File: src/rtl/pcie_cfg_pkg.sv
// Shared types and constants for the PCIe configuration-space APB requester.
package pcie_cfg_pkg;

    localparam int APB_DATA_W = 32;

    // Configuration register byte offsets within the config-space block
    localparam logic [11:0] CFG_VID_DID = 12'h000;
    localparam logic [11:0] CFG_CMD_STS = 12'h004;
    localparam logic [11:0] CFG_BAR0    = 12'h010;
    localparam logic [11:0] CFG_SPECIAL = 12'h040;

    typedef enum logic [1:0] {
        IDLE   = 2'd0,
        SETUP  = 2'd1,
        ACCESS = 2'd2,
        RESP   = 2'd3
    } apb_mst_state_t;

endpackage

File: src/rtl/pcie_cfg_apb_master.sv
// APB requester for the PCIe config-space block: one outstanding transfer,
// completer wait states with a saturating timeout, local misalignment reject.
module pcie_cfg_apb_master
    import pcie_cfg_pkg::*;
#(
    parameter int ADDR_W         = 12,
    parameter int TIMEOUT_CYCLES = 16
) (
    input  logic                  clk,
    input  logic                  rst,
    input  logic                  req_valid_i,
    output logic                  req_ready_o,
    input  logic [ADDR_W-1:0]     req_addr_i,
    input  logic                  req_write_i,
    input  logic [APB_DATA_W-1:0] req_wdata_i,
    output logic                  rsp_valid_o,
    input  logic                  rsp_ready_i,
    output logic [APB_DATA_W-1:0] rsp_rdata_o,
    output logic                  rsp_err_o,
    output logic                  rsp_timeout_o,
    output logic                  psel_o,
    output logic                  penable_o,
    output logic                  pwrite_o,
    output logic [ADDR_W-1:0]     paddr_o,
    output logic [APB_DATA_W-1:0] pwdata_o,
    input  logic                  pready_i,
    input  logic                  pslverr_i,
    input  logic [APB_DATA_W-1:0] prdata_i
);

    localparam int CNT_W = (TIMEOUT_CYCLES > 0) ? $clog2(TIMEOUT_CYCLES + 1) : 1;
    localparam logic [CNT_W-1:0] CNT_MAX = CNT_W'(TIMEOUT_CYCLES);

    apb_mst_state_t          state_q, state_d;
    logic [CNT_W-1:0]        cnt_q, cnt_d;
    logic [CNT_W-1:0]        cnt_inc;
    logic                    timeout_hit;
    logic                    req_ready_q, req_ready_d;
    logic                    rsp_valid_q, rsp_valid_d;
    logic [APB_DATA_W-1:0]   rsp_rdata_q, rsp_rdata_d;
    logic                    rsp_err_q, rsp_err_d;
    logic                    rsp_timeout_q, rsp_timeout_d;
    logic                    psel_q, psel_d;
    logic                    penable_q, penable_d;
    logic                    pwrite_q, pwrite_d;
    logic [ADDR_W-1:0]       paddr_q, paddr_d;
    logic [APB_DATA_W-1:0]   pwdata_q, pwdata_d;

    // Next-state and next-output logic; every output is computed one cycle ahead so it leaves a flop
    always_comb begin
        state_d       = state_q;
        cnt_d         = cnt_q;
        req_ready_d   = req_ready_q;
        rsp_valid_d   = rsp_valid_q;
        rsp_rdata_d   = rsp_rdata_q;
        rsp_err_d     = rsp_err_q;
        rsp_timeout_d = rsp_timeout_q;
        psel_d        = psel_q;
        penable_d     = penable_q;
        pwrite_d      = pwrite_q;
        paddr_d       = paddr_q;
        pwdata_d      = pwdata_q;
        cnt_inc       = (cnt_q == CNT_MAX) ? cnt_q : cnt_q + 1'b1;
        timeout_hit   = (TIMEOUT_CYCLES != 0) && (cnt_inc == CNT_MAX);

        case (state_q)
            IDLE: begin
                if (req_valid_i) begin
                    req_ready_d = 1'b0;
                    if (req_addr_i[1:0] != 2'b00) begin
                        rsp_valid_d   = 1'b1;
                        rsp_err_d     = 1'b1;
                        rsp_timeout_d = 1'b0;
                        rsp_rdata_d   = '0;
                        state_d       = RESP;
                    end else begin
                        psel_d    = 1'b1;
                        penable_d = 1'b0;
                        paddr_d   = req_addr_i;
                        pwrite_d  = req_write_i;
                        pwdata_d  = req_wdata_i;
                        state_d   = SETUP;
                    end
                end
            end
            SETUP: begin
                penable_d = 1'b1;
                cnt_d     = '0;
                state_d   = ACCESS;
            end
            ACCESS: begin
                if (pready_i || timeout_hit) begin
                    rsp_valid_d   = 1'b1;
                    rsp_err_d     = pready_i ? pslverr_i : 1'b1;
                    rsp_timeout_d = !pready_i;
                    rsp_rdata_d   = (pready_i && !pslverr_i && !pwrite_q) ? prdata_i : '0;
                    psel_d        = 1'b0;
                    penable_d     = 1'b0;
                    pwrite_d      = 1'b0;
                    paddr_d       = '0;
                    pwdata_d      = '0;
                    state_d       = RESP;
                end else begin
                    cnt_d = cnt_inc;
                end
            end
            RESP: begin
                if (rsp_ready_i) begin
                    rsp_valid_d   = 1'b0;
                    rsp_err_d     = 1'b0;
                    rsp_timeout_d = 1'b0;
                    rsp_rdata_d   = '0;
                    req_ready_d   = 1'b1;
                    state_d       = IDLE;
                end
            end
            default: begin
                state_d = IDLE;
            end
        endcase
    end

    // State and registered outputs; reset abandons any transfer and reopens the request channel
    always_ff @(posedge clk) begin
        if (rst) begin
            state_q       <= IDLE;
            cnt_q         <= '0;
            req_ready_q   <= 1'b1;
            rsp_valid_q   <= 1'b0;
            rsp_rdata_q   <= '0;
            rsp_err_q     <= 1'b0;
            rsp_timeout_q <= 1'b0;
            psel_q        <= 1'b0;
            penable_q     <= 1'b0;
            pwrite_q      <= 1'b0;
            paddr_q       <= '0;
            pwdata_q      <= '0;
        end else begin
            state_q       <= state_d;
            cnt_q         <= cnt_d;
            req_ready_q   <= req_ready_d;
            rsp_valid_q   <= rsp_valid_d;
            rsp_rdata_q   <= rsp_rdata_d;
            rsp_err_q     <= rsp_err_d;
            rsp_timeout_q <= rsp_timeout_d;
            psel_q        <= psel_d;
            penable_q     <= penable_d;
            pwrite_q      <= pwrite_d;
            paddr_q       <= paddr_d;
            pwdata_q      <= pwdata_d;
        end
    end

    assign req_ready_o   = req_ready_q;
    assign rsp_valid_o   = rsp_valid_q;
    assign rsp_rdata_o   = rsp_rdata_q;
    assign rsp_err_o     = rsp_err_q;
    assign rsp_timeout_o = rsp_timeout_q;
    assign psel_o        = psel_q;
    assign penable_o     = penable_q;
    assign pwrite_o      = pwrite_q;
    assign paddr_o       = paddr_q;
    assign pwdata_o      = pwdata_q;

endmodule

File: config.mk
export PLATFORM = ihp-sg13g2
export DESIGN_NAME = pcie_cfg_apb_master
export DESIGN_NICKNAME = d
export VERILOG_FILES = /design/src/rtl/pcie_cfg_pkg.sv /design/src/rtl/pcie_cfg_apb_master.sv
export SDC_FILE = /design/constraint.sdc
export NUM_CORES = 1
export LEC_CHECK = 0
export BUFFER_PORTS_ARGS = -buffer_cell sg13g2_buf_2
export CORE_ASPECT_RATIO = 1.1
export CORE_MARGIN = 22
export CORE_UTILIZATION = 50
export CTS_BUF_LIST = sg13g2_buf_4
export DETAILED_ROUTE_END_ITERATION = 8
export PLACE_DENSITY = 0.78
export SYNTH_ARGS = -nofsm -noshare
export SYNTH_HDL_FRONTEND = slang
export SYNTH_SLANG_ARGS = --single-unit
File: constraint.sdc
create_clock -name clk -period 3.96 [get_ports clk]
set_clock_uncertainty 0.2 [all_clocks]
set_input_delay 0.792 -clock clk [delete_from_list [all_inputs] [get_ports clk]]
set_output_delay 0.792 -clock clk [all_outputs]
set_load 0.1 [all_outputs]
# ---- Yosys cells after proc, flatten, opt, wreduce, memory -nomap -nowiden
# Cells that the tools add are included.
dict set report word_totals {
  register_bits 90
  inputBits 83
  output_inout_bits 83
  word_cells 90
}
dict set report op_classes {
  n_addsub 1
  n_eq_ne 11
  n_mux 47
  reduce_logical 19
}
# op count
set op_table {}
lappend op_table {{two-way mux 32 bit} 8}
lappend op_table {{one-hot mux 32 bit (3 select lines)} 1}
lappend op_table {{one-hot mux 32 bit (2 select lines)} 1}
lappend op_table {{two-way mux 12 bit} 3}
lappend op_table {{one-hot mux 12 bit (2 select lines)} 1}
lappend op_table {{two-way mux 1 bit} 18}
lappend op_table {{!= test 2 bit, second input constant} 6}
lappend op_table {{one-hot mux 1 bit (3 select lines)} 4}
lappend op_table {{equality test 5 bit, second input constant} 2}
lappend op_table {{two-way mux 5 bit} 2}
lappend op_table {{one-hot mux 5 bit (2 select lines)} 1}
lappend op_table {{two-way mux 2 bit} 4}
lappend op_table {{one-hot mux 2 bit (4 select lines)} 1}
lappend op_table {{AND reduction 4 bit} 2}
lappend op_table {{nonzero test 2 bit} 4}
lappend op_table {{one-hot mux 1 bit (2 select lines)} 3}
lappend op_table {{AND reduction 3 bit} 2}
lappend op_table {{nonzero test 3 bit} 2}
lappend op_table {{adder 5 x 1 -> 5 bit, second input constant} 1}
lappend op_table {{AND reduction 5 bit} 1}
lappend op_table {{equality test 2 bit, second input constant} 2}
lappend op_table {{zero test 1 bit} 3}
lappend op_table {{equality test 2 x 1 -> 1 bit, second input constant} 1}
lappend op_table {{logical AND 1 bit} 2}
lappend op_table {{other kinds (3)} 3}

# ---- Logic depth before layout (Yosys ltp)
# Gate-level depths: netlist of run 1.
dict set report depth {
  ltp_word 6
  ltp_mapped 8
  mapped_depth_nobuf 4
}

# ---- Worst setup path after synthesis of run 1
# OpenSTA, ideal clock, no wires.
dict set report synth_path {
  path_type {in2reg}
  startpoint {input port req_addr_i[1]}
  endpoint {register pwdata_q[10] (netlist: pwdata_o[10])}
  setup_ps 126
  arrival_ps 1469
  required_time_ps 3634
  slack_ps 2166
  cell_stages 7
  n_path_buf 3
  path_cell_list {or4_1 buf_2 buf_4 buf_4 nor3_2 o21ai_1 a21oi_1}
}
dict set report synth_via {
  elab_chain_len 3
}
# element line_no
set synth_rtl {}
lappend synth_rtl {{start: declaration} pcie_cfg_apb_master.sv:13} ;# input logic [ADDR_W-1:0] req_addr_i,
lappend synth_rtl {{nonzero test 2 bit} pcie_cfg_apb_master.sv:70} ;# if (req_addr_i[1:0] != 2'b00) begin
lappend synth_rtl {{!= test 2 bit (no source line)} --}
lappend synth_rtl {{AND reduction 4 bit (no source line)} --}
lappend synth_rtl {{end signal: assignment} pcie_cfg_apb_master.sv:150} ;# pwdata_q <= pwdata_d;
lappend synth_rtl {{end: declaration} pcie_cfg_apb_master.sv:47} ;# logic [APB_DATA_W-1:0] pwdata_q, pwdata_d;
# No other way between the ends.
# A chain may end at the register's enable or synchronous reset.

==> metrics.txt, run 1 <==
initial cell density of the core=between 50 and 60%; top cells by area, synth=dfrbpq_1 (48%), nor3_1 (7.4%), a21oi_1 (5.9%); Antenna Nets Post-Route=0; Worst Path Buf+Inv=4; post-DR vias/cell=5.89; routability congestion estimate=0.604; 1st-iter DRT viols=323; Hold Startpoint=paddr_o[0]; final hold slack=0.0849 ns; Mapped Cells=592; PortBufs=about 170; setup TNS=0 ns; RR Startpoint=state_q[0]; Remaining Overflow, GRT=0; worst-case vdd ir drop=2.66 mV; largest net degree at the start of global routing=17; flops & latches, synth=90; Sw Ratio=20.8%; crit path max-delay cell type=or4_1; post-synthesis cell type count=33; Yosys top cell area share=slightly below 50%; sequential cell area fraction in the yosys report=48.3%; most used cell, CP=buf_1; Worst-path clk slew=0.05 ns; syn avg cell area=15.4 sq um; Arrival @ worst endpoint=approximately 2.0 ns; Nets=958; # Max-Cap Violations=0; Avg WL per Cell=between 20 and 30 microns; max-fanout violation count=1; worst-margin pin slew=0.271 ns; CTS buffer count=17; LEAKAGE=457 nW; Worst Path Max Fanout=8; status=complete, but fails checks; relative slew slack=89.2%; CTS sink count=90; Well-Tap Cells=0; Critical Path End Type=flop; Fillers=965; drt pass-1 iters=5; IO Count=166; CP Cell Sequence=buf_2 -> or4_1 -> buf_1 -> buf_1 -> buf_1 -> nor3_1 -> o21ai_1 -> a21oi_1; initial antenna violation count=0; Diodes inserted=0; Tot GR Track Use=9.25%; most area-hungry cell type in the Yosys netlist=dfrbpq_1; clock share of power=19.1%; PwrDens=164 nW/um^2; die area=32100 sq um; Clk Tree Root Cell=buf_4; Cell Area, Synth=a little over 9000 sq um; commonest non-fill, non-tap cell in the layout=buf_2; WS Path Type=in2reg; worst skew pair latency=0.29 ns; Max Root-Sink Buffers=2; Period Utilization, post-route=51.6%; startpoint types=input pin; RSZ-0062 raised after global routing=no; TritonCTS clock tree=built; post-CTS sizing=0; Max Freq=~490 MHz; Final Slew Violations=0; Seq pwr share=66.9%; final hold vios=0; vias in the first global route=5217; commonest cells after routing, fill and taps aside=buf_2 (165), dfrbpq_1 (90), tiehi (90); min Tclk post-route=2.04 ns; Int Pwr=1.49 mW; Setup-failing EPs final=0; Hold-fix buffers, CTS=0; WL final=22200 microns; # rows=37; area grow syn2layout=25.6%; share of layout cells above drive strength 1=25.8%; Top Family by Delay on Critical Path=buffers and inverters; Max stage delay on crit path=approximately 0.30 ns; worst hold path type=reg2reg; worst setup path startpoint=rst; DPL Wire Length=18300 microns; combinational power share=14.0%; violated checks=max-fanout violations; Die X=approximately 170 microns; Chip Height=186 microns; H-tree Lvls=4; Post-CTS Setup Inserts=0; Core Box Area=between 15000 and 20000 sq um; DR DRC count=0; total number of vias=around 5200; Synthesis Warnings=1; first-pass GRT wire length=33900 microns; switching pwr=between 300 and 400 uW; CP required=3.93 ns
worst reg2reg max path, delay by kind of cell, from the launching register on:
family | cells | stage delay [ns]
buffers and inverters | 4 | 0.68
AND/OR/NAND/NOR | 3 | 0.44
AO/OA/AOI/OAI | 1 | 0.11
flip-flops | 1 | 0.23
cells in the mapped netlist (all sizes together):
cell	n
a221oi	3
or4	2
tiehi	1
nor3	84
nor4	9
dfrbpq	90
or3	1
nand2b	15
nor2	8
or2	1
o21ai	53
buf	61
a21oi	59
nand3	1
a22oi	33
inv	47
and2	3
and4	1
nand2	43
a21o	1
nand4	36
and3	3
nor2b	37
metal layers:
metal	routed length (microns)	global-route usage (%)
Metal5	0	0
Metal3	9680	14.0
Metal2	11500	24.0
Metal4	1030	0.436
cell families (layout without fill, tap and decap cells):
group                  Yosys count  count (layout)  synth area share [%]
buffers and inverters          108             306                  9.32
other                            1              90                0.0795
flip-flops                      90              90                  48.3
AO/OA/AOI/OAI                  149             149                  15.7
AND/OR/NAND/NOR                244             244                  26.7
state kept, by name, summed over array words and instances, names as in the netlist:
name,flops
state_q,2
rsp_valid_o,1
rsp_timeout_o,1
penable_o,1
psel_o,1
cnt_q,5
pwdata_o,32
paddr_o,12
req_ready_o,1
rsp_rdata_o,32
rsp_err_o,1
pwrite_o,1
power by group through the flow:
stage	Clock, mW	Sequential (mW)	Combinational [mW]
CTS	0.374	1.26	0.260
global placement	0	1.28	0.254
detailed placement	0	1.28	0.259
finish	0.360	1.26	0.264
floorplan	0	1.33	0.133
global route	0.407	1.26	0.283
per-stage QoR:
step / power, mW / cells / setup WS [ns] / utilization [%] / cell area, sq um
2_1_floorplan: 1.47 / 681 / 2.17 / - / 9780
3_3_place_gp: 1.53 / 856 / 1.70 / 62.2 / 11200
3_5_place_dp: 1.54 / 856 / 1.65 / 62.2 / 11200
4_1_cts: 1.89 / 879 / 1.96 / 63.8 / 11500
5_1_grt: 1.95 / 879 / 1.87 / 63.8 / 11500
6_report: 1.88 / 879 / 1.92 / 63.8 / 11500
worst paths after layout:
check | slack [ns] | end | cells past startpoint
setup reg to reg | 2.18 | rsp_rdata_o[19] | 8
setup / recovery | 1.92 | paddr_o[10] | 8
hold reg to reg | 0.08 | paddr_o[0] | 2
hold / removal | 0.08 | paddr_o[0] | 2
area by class of cell:
class                           instances  area, sq um  share of cell area (%)
Sequential cell                        90         4410                    38.4
Multi-Input combinational cell        393         3870                    33.7
Timing Repair Buffer                  236         2010                    17.5
Tie cell                               90          653                    5.69
Inverter                               47          256                    2.23
Clock buffer                           17          247                    2.15
Clock inverter                          6         32.7                   0.285
(Power assumes the default switching activity.)
==> run 2, diff against run 1 <==
--- a/config.mk
+++ b/config.mk
@@ -5,13 +5,14 @@
 export SDC_FILE = /design/constraint.sdc
 export NUM_CORES = 1
 export LEC_CHECK = 0
+export ABC_AREA = 1
 export BUFFER_PORTS_ARGS = -buffer_cell sg13g2_buf_2
 export CORE_ASPECT_RATIO = 1.1
 export CORE_MARGIN = 22
 export CORE_UTILIZATION = 50
 export CTS_BUF_LIST = sg13g2_buf_4
 export DETAILED_ROUTE_END_ITERATION = 8
-export PLACE_DENSITY = 0.78
+export PLACE_DENSITY = 0.8
 export SYNTH_ARGS = -nofsm -noshare
 export SYNTH_HDL_FRONTEND = slang
 export SYNTH_SLANG_ARGS = --single-unit
==> constraint.sdc (replaced) <==
create_clock -name clk -period 2 [get_ports clk]
set_clock_uncertainty 0.2 [all_clocks]
set_input_delay 0.4 -clock clk [delete_from_list [all_inputs] [get_ports clk]]
set_output_delay 0.4 -clock clk [all_outputs]
set_load 0.1 [all_outputs]
==> metrics.txt, run 2 <==
top cells by area, synth=dfrbpq_1 (54%), nand2_1 (12%), nand3_1 (10%); Synth Flop Type=dfrbpq_1; total number of vias=4266; Max Freq=roughly 550 MHz; 1st-iter DRT viols=~180; most common cell in the netlist=nand2_1; CTS sink count=90; Commonest cells post-synth=nand2_1 (136), nand3_1 (93), dfrbpq_1 (90), nor2_1 (81), nand4_1 (32); Core Box Area=16100 sq um; Metal2 Track Usage GR=22.5%; Hold Startpoint=paddr_o[0]; share of layout cells above drive strength 1=between 20% and 30%; Setup-failing EPs final=0; worst hold path type=reg2reg; area grow syn2layout=30.1%; # rows=35; # Max-Cap Violations=0; routing usage on Metal4=0%; DR DRC count=0; WS Path Type=reg2reg; LEAKAGE=slightly below 400 nW; die area=29500 sq um; Die X=approximately 170 microns; PortBufs=165; largest net degree at the start of global routing=17; Nets=911; R2R setup slack=roughly 0.18 ns; status=complete, but fails checks; first-pass GRT wire length=29600 microns; relative slew slack=between 80 and 90%; worst skew pair latency=approximately 0.28 ns; r2r worst-path depth=12; sequential cell area fraction in the yosys report=54.1%; CP Cell Sequence=nand2_2 -> nor2b_2 -> nand3_1 -> nand2_1 -> nand3_1 -> nand2_2 -> nand2_1 -> nor2b_1 -> buf_1 -> buf_1 -> nor2_1 -> nor2_1; DPL Wire Length=16100 microns; CTS buffer count=17; hold worst-path end=paddr_o[0]; reg2reg end=rsp_rdata_o[2]; worst-margin pin slew=0.367 ns; Max stage delay on crit path=approximately 0.25 ns; RR Startpoint=cnt_q[1]; H-tree Lvls=4; crit path max-delay cell type=dfrbpq_1; Tot GR Track Use=8.85%; Worst-path clk slew=around 0.050 ns; routability congestion estimate=0.593; Synthesis Warnings=1; final hold vios=0; post-synthesis cell type count=22; Mapped Cells=525; grt peak-use layer=Metal2; Yosys top cell area share=a little over half; post-DR vias/cell=5.13; Critical Path End Type=flop; Max Root-Sink Buffers=2; Period Utilization, post-route=91.2%; flops & latches, synth=90; Metal3 Wirelength=8660 microns; most area-hungry cell type in the Yosys netlist=dfrbpq_1; vias in the first global route=about 4400; Hold Path Stages=1; Remaining Overflow, GRT=0; Well-Tap Cells=0; Metal3 Use GR=between 10% and 20%; Metal4 Routed Length=477 microns; initial antenna violation count=0; IO Count=~170; commonest cells after routing, fill and taps aside=buf_2 (174), nand2_1 (136), nand3_1 (93); TritonCTS clock tree=built; WL final=19300 microns; Worst Path Max Fanout=8; max-fanout violation count=1; Clk Tree Root Cell=buf_4; RSZ-0062 raised after global routing=no; syn avg cell area=15.5 sq um; DRT Metal2 WL=10100 microns; Final Slew Violations=0; worst-case vdd ir drop=9.52 mV; commonest non-fill, non-tap cell in the layout=buf_2; CP required=approximately 2.0 ns; setup TNS=0 ns; Hold-fix buffers, CTS=0; initial cell density of the core=between 50 and 60%; Antenna Nets Post-Route=0; Avg WL per Cell=23.2 microns; startpoint types=flop; Overall Power=5.10 mW; min Tclk post-route=1.82 ns; violated checks=max-fanout violations; drt pass-1 iters=4; PwrDens=482 nW/um^2; Chip Height=around 180 microns; Arrival @ worst endpoint=1.79 ns; Cell Area, Synth=8150 sq um; Diodes inserted=0
## run 2: per-layer routing
layer   vias to the layer above  part of all wire [%]
Metal3                      103                    45
Metal5                        -                 0.047
Metal1                     2307                     -
Metal2                     1852                    53
Metal4                        4                   2.5
## run 2: logic make-up after synthesis
family	synth area share, %
DFF	54.1
AOI/OAI and AO/OA	0.935
buffers and inverters	7.91
xor gates and xnor gates	0.356
other	0.0891
and+or+nand+nor	36.6
## run 2: report_power, final
| group | internal, mW | switching [mW] |
|---|---|---|
| Clock | 0.319 | 0.399 |
| Sequential | 2.73 | 0.0871 |
| Combinational | 0.374 | 1.19 |
| Total | 3.43 | 1.68 |
## run 2: worst max path at each step
stage	startpoint	endpoint	cells past startpoint
4_1_cts	state_q[1]	penable_o	11
5_1_grt	cnt_q[1]	rsp_rdata_o[12]	12
3_3_place_gp	req_addr_i[1]	pwdata_o[16]	9
6_report	cnt_q[1]	rsp_rdata_o[2]	12
2_1_floorplan	req_valid_i	rsp_err_o	10
3_5_place_dp	state_q[1]	penable_o	11
## run 2: per-stage QoR
stage               hold WS, ns  utilization, %  setup slack (ns)  cells  instance area (sq um)
floorplan                0.0891               -             0.569    614                   8790
global placement         0.0660            64.1             0.235    807                  10300
detailed placement       0.0708            64.1             0.116    808                  10300
CTS                      0.0685            65.9            0.0939    831                  10600
global route             0.0552            66.0           0.00141    832                  10600
finish                   0.0812            66.0             0.176    832                  10600
## run 2: final cells by class
type	instances	area, sq um
clock inverter	6	32.7
sequential	90	4410
clock buffer	17	247
multi-input combinational	374	3090
timing repair buffer	237	2070
fill	859	5470
inverter	18	98.0
tie	90	653
## run 2: what timing repair did
item                       CTS  global route
setup buffers                0             2
gates resized for setup      0             1
setup endpoints to repair    0            12
## run 2: worst max-delay path: cells and delay by family, from the launching register on
kind | cells | cell delay, ns
AND/OR/NAND/NOR | 10 | 0.88
flip-flops | 1 | 0.25
buffers and inverters | 2 | 0.38
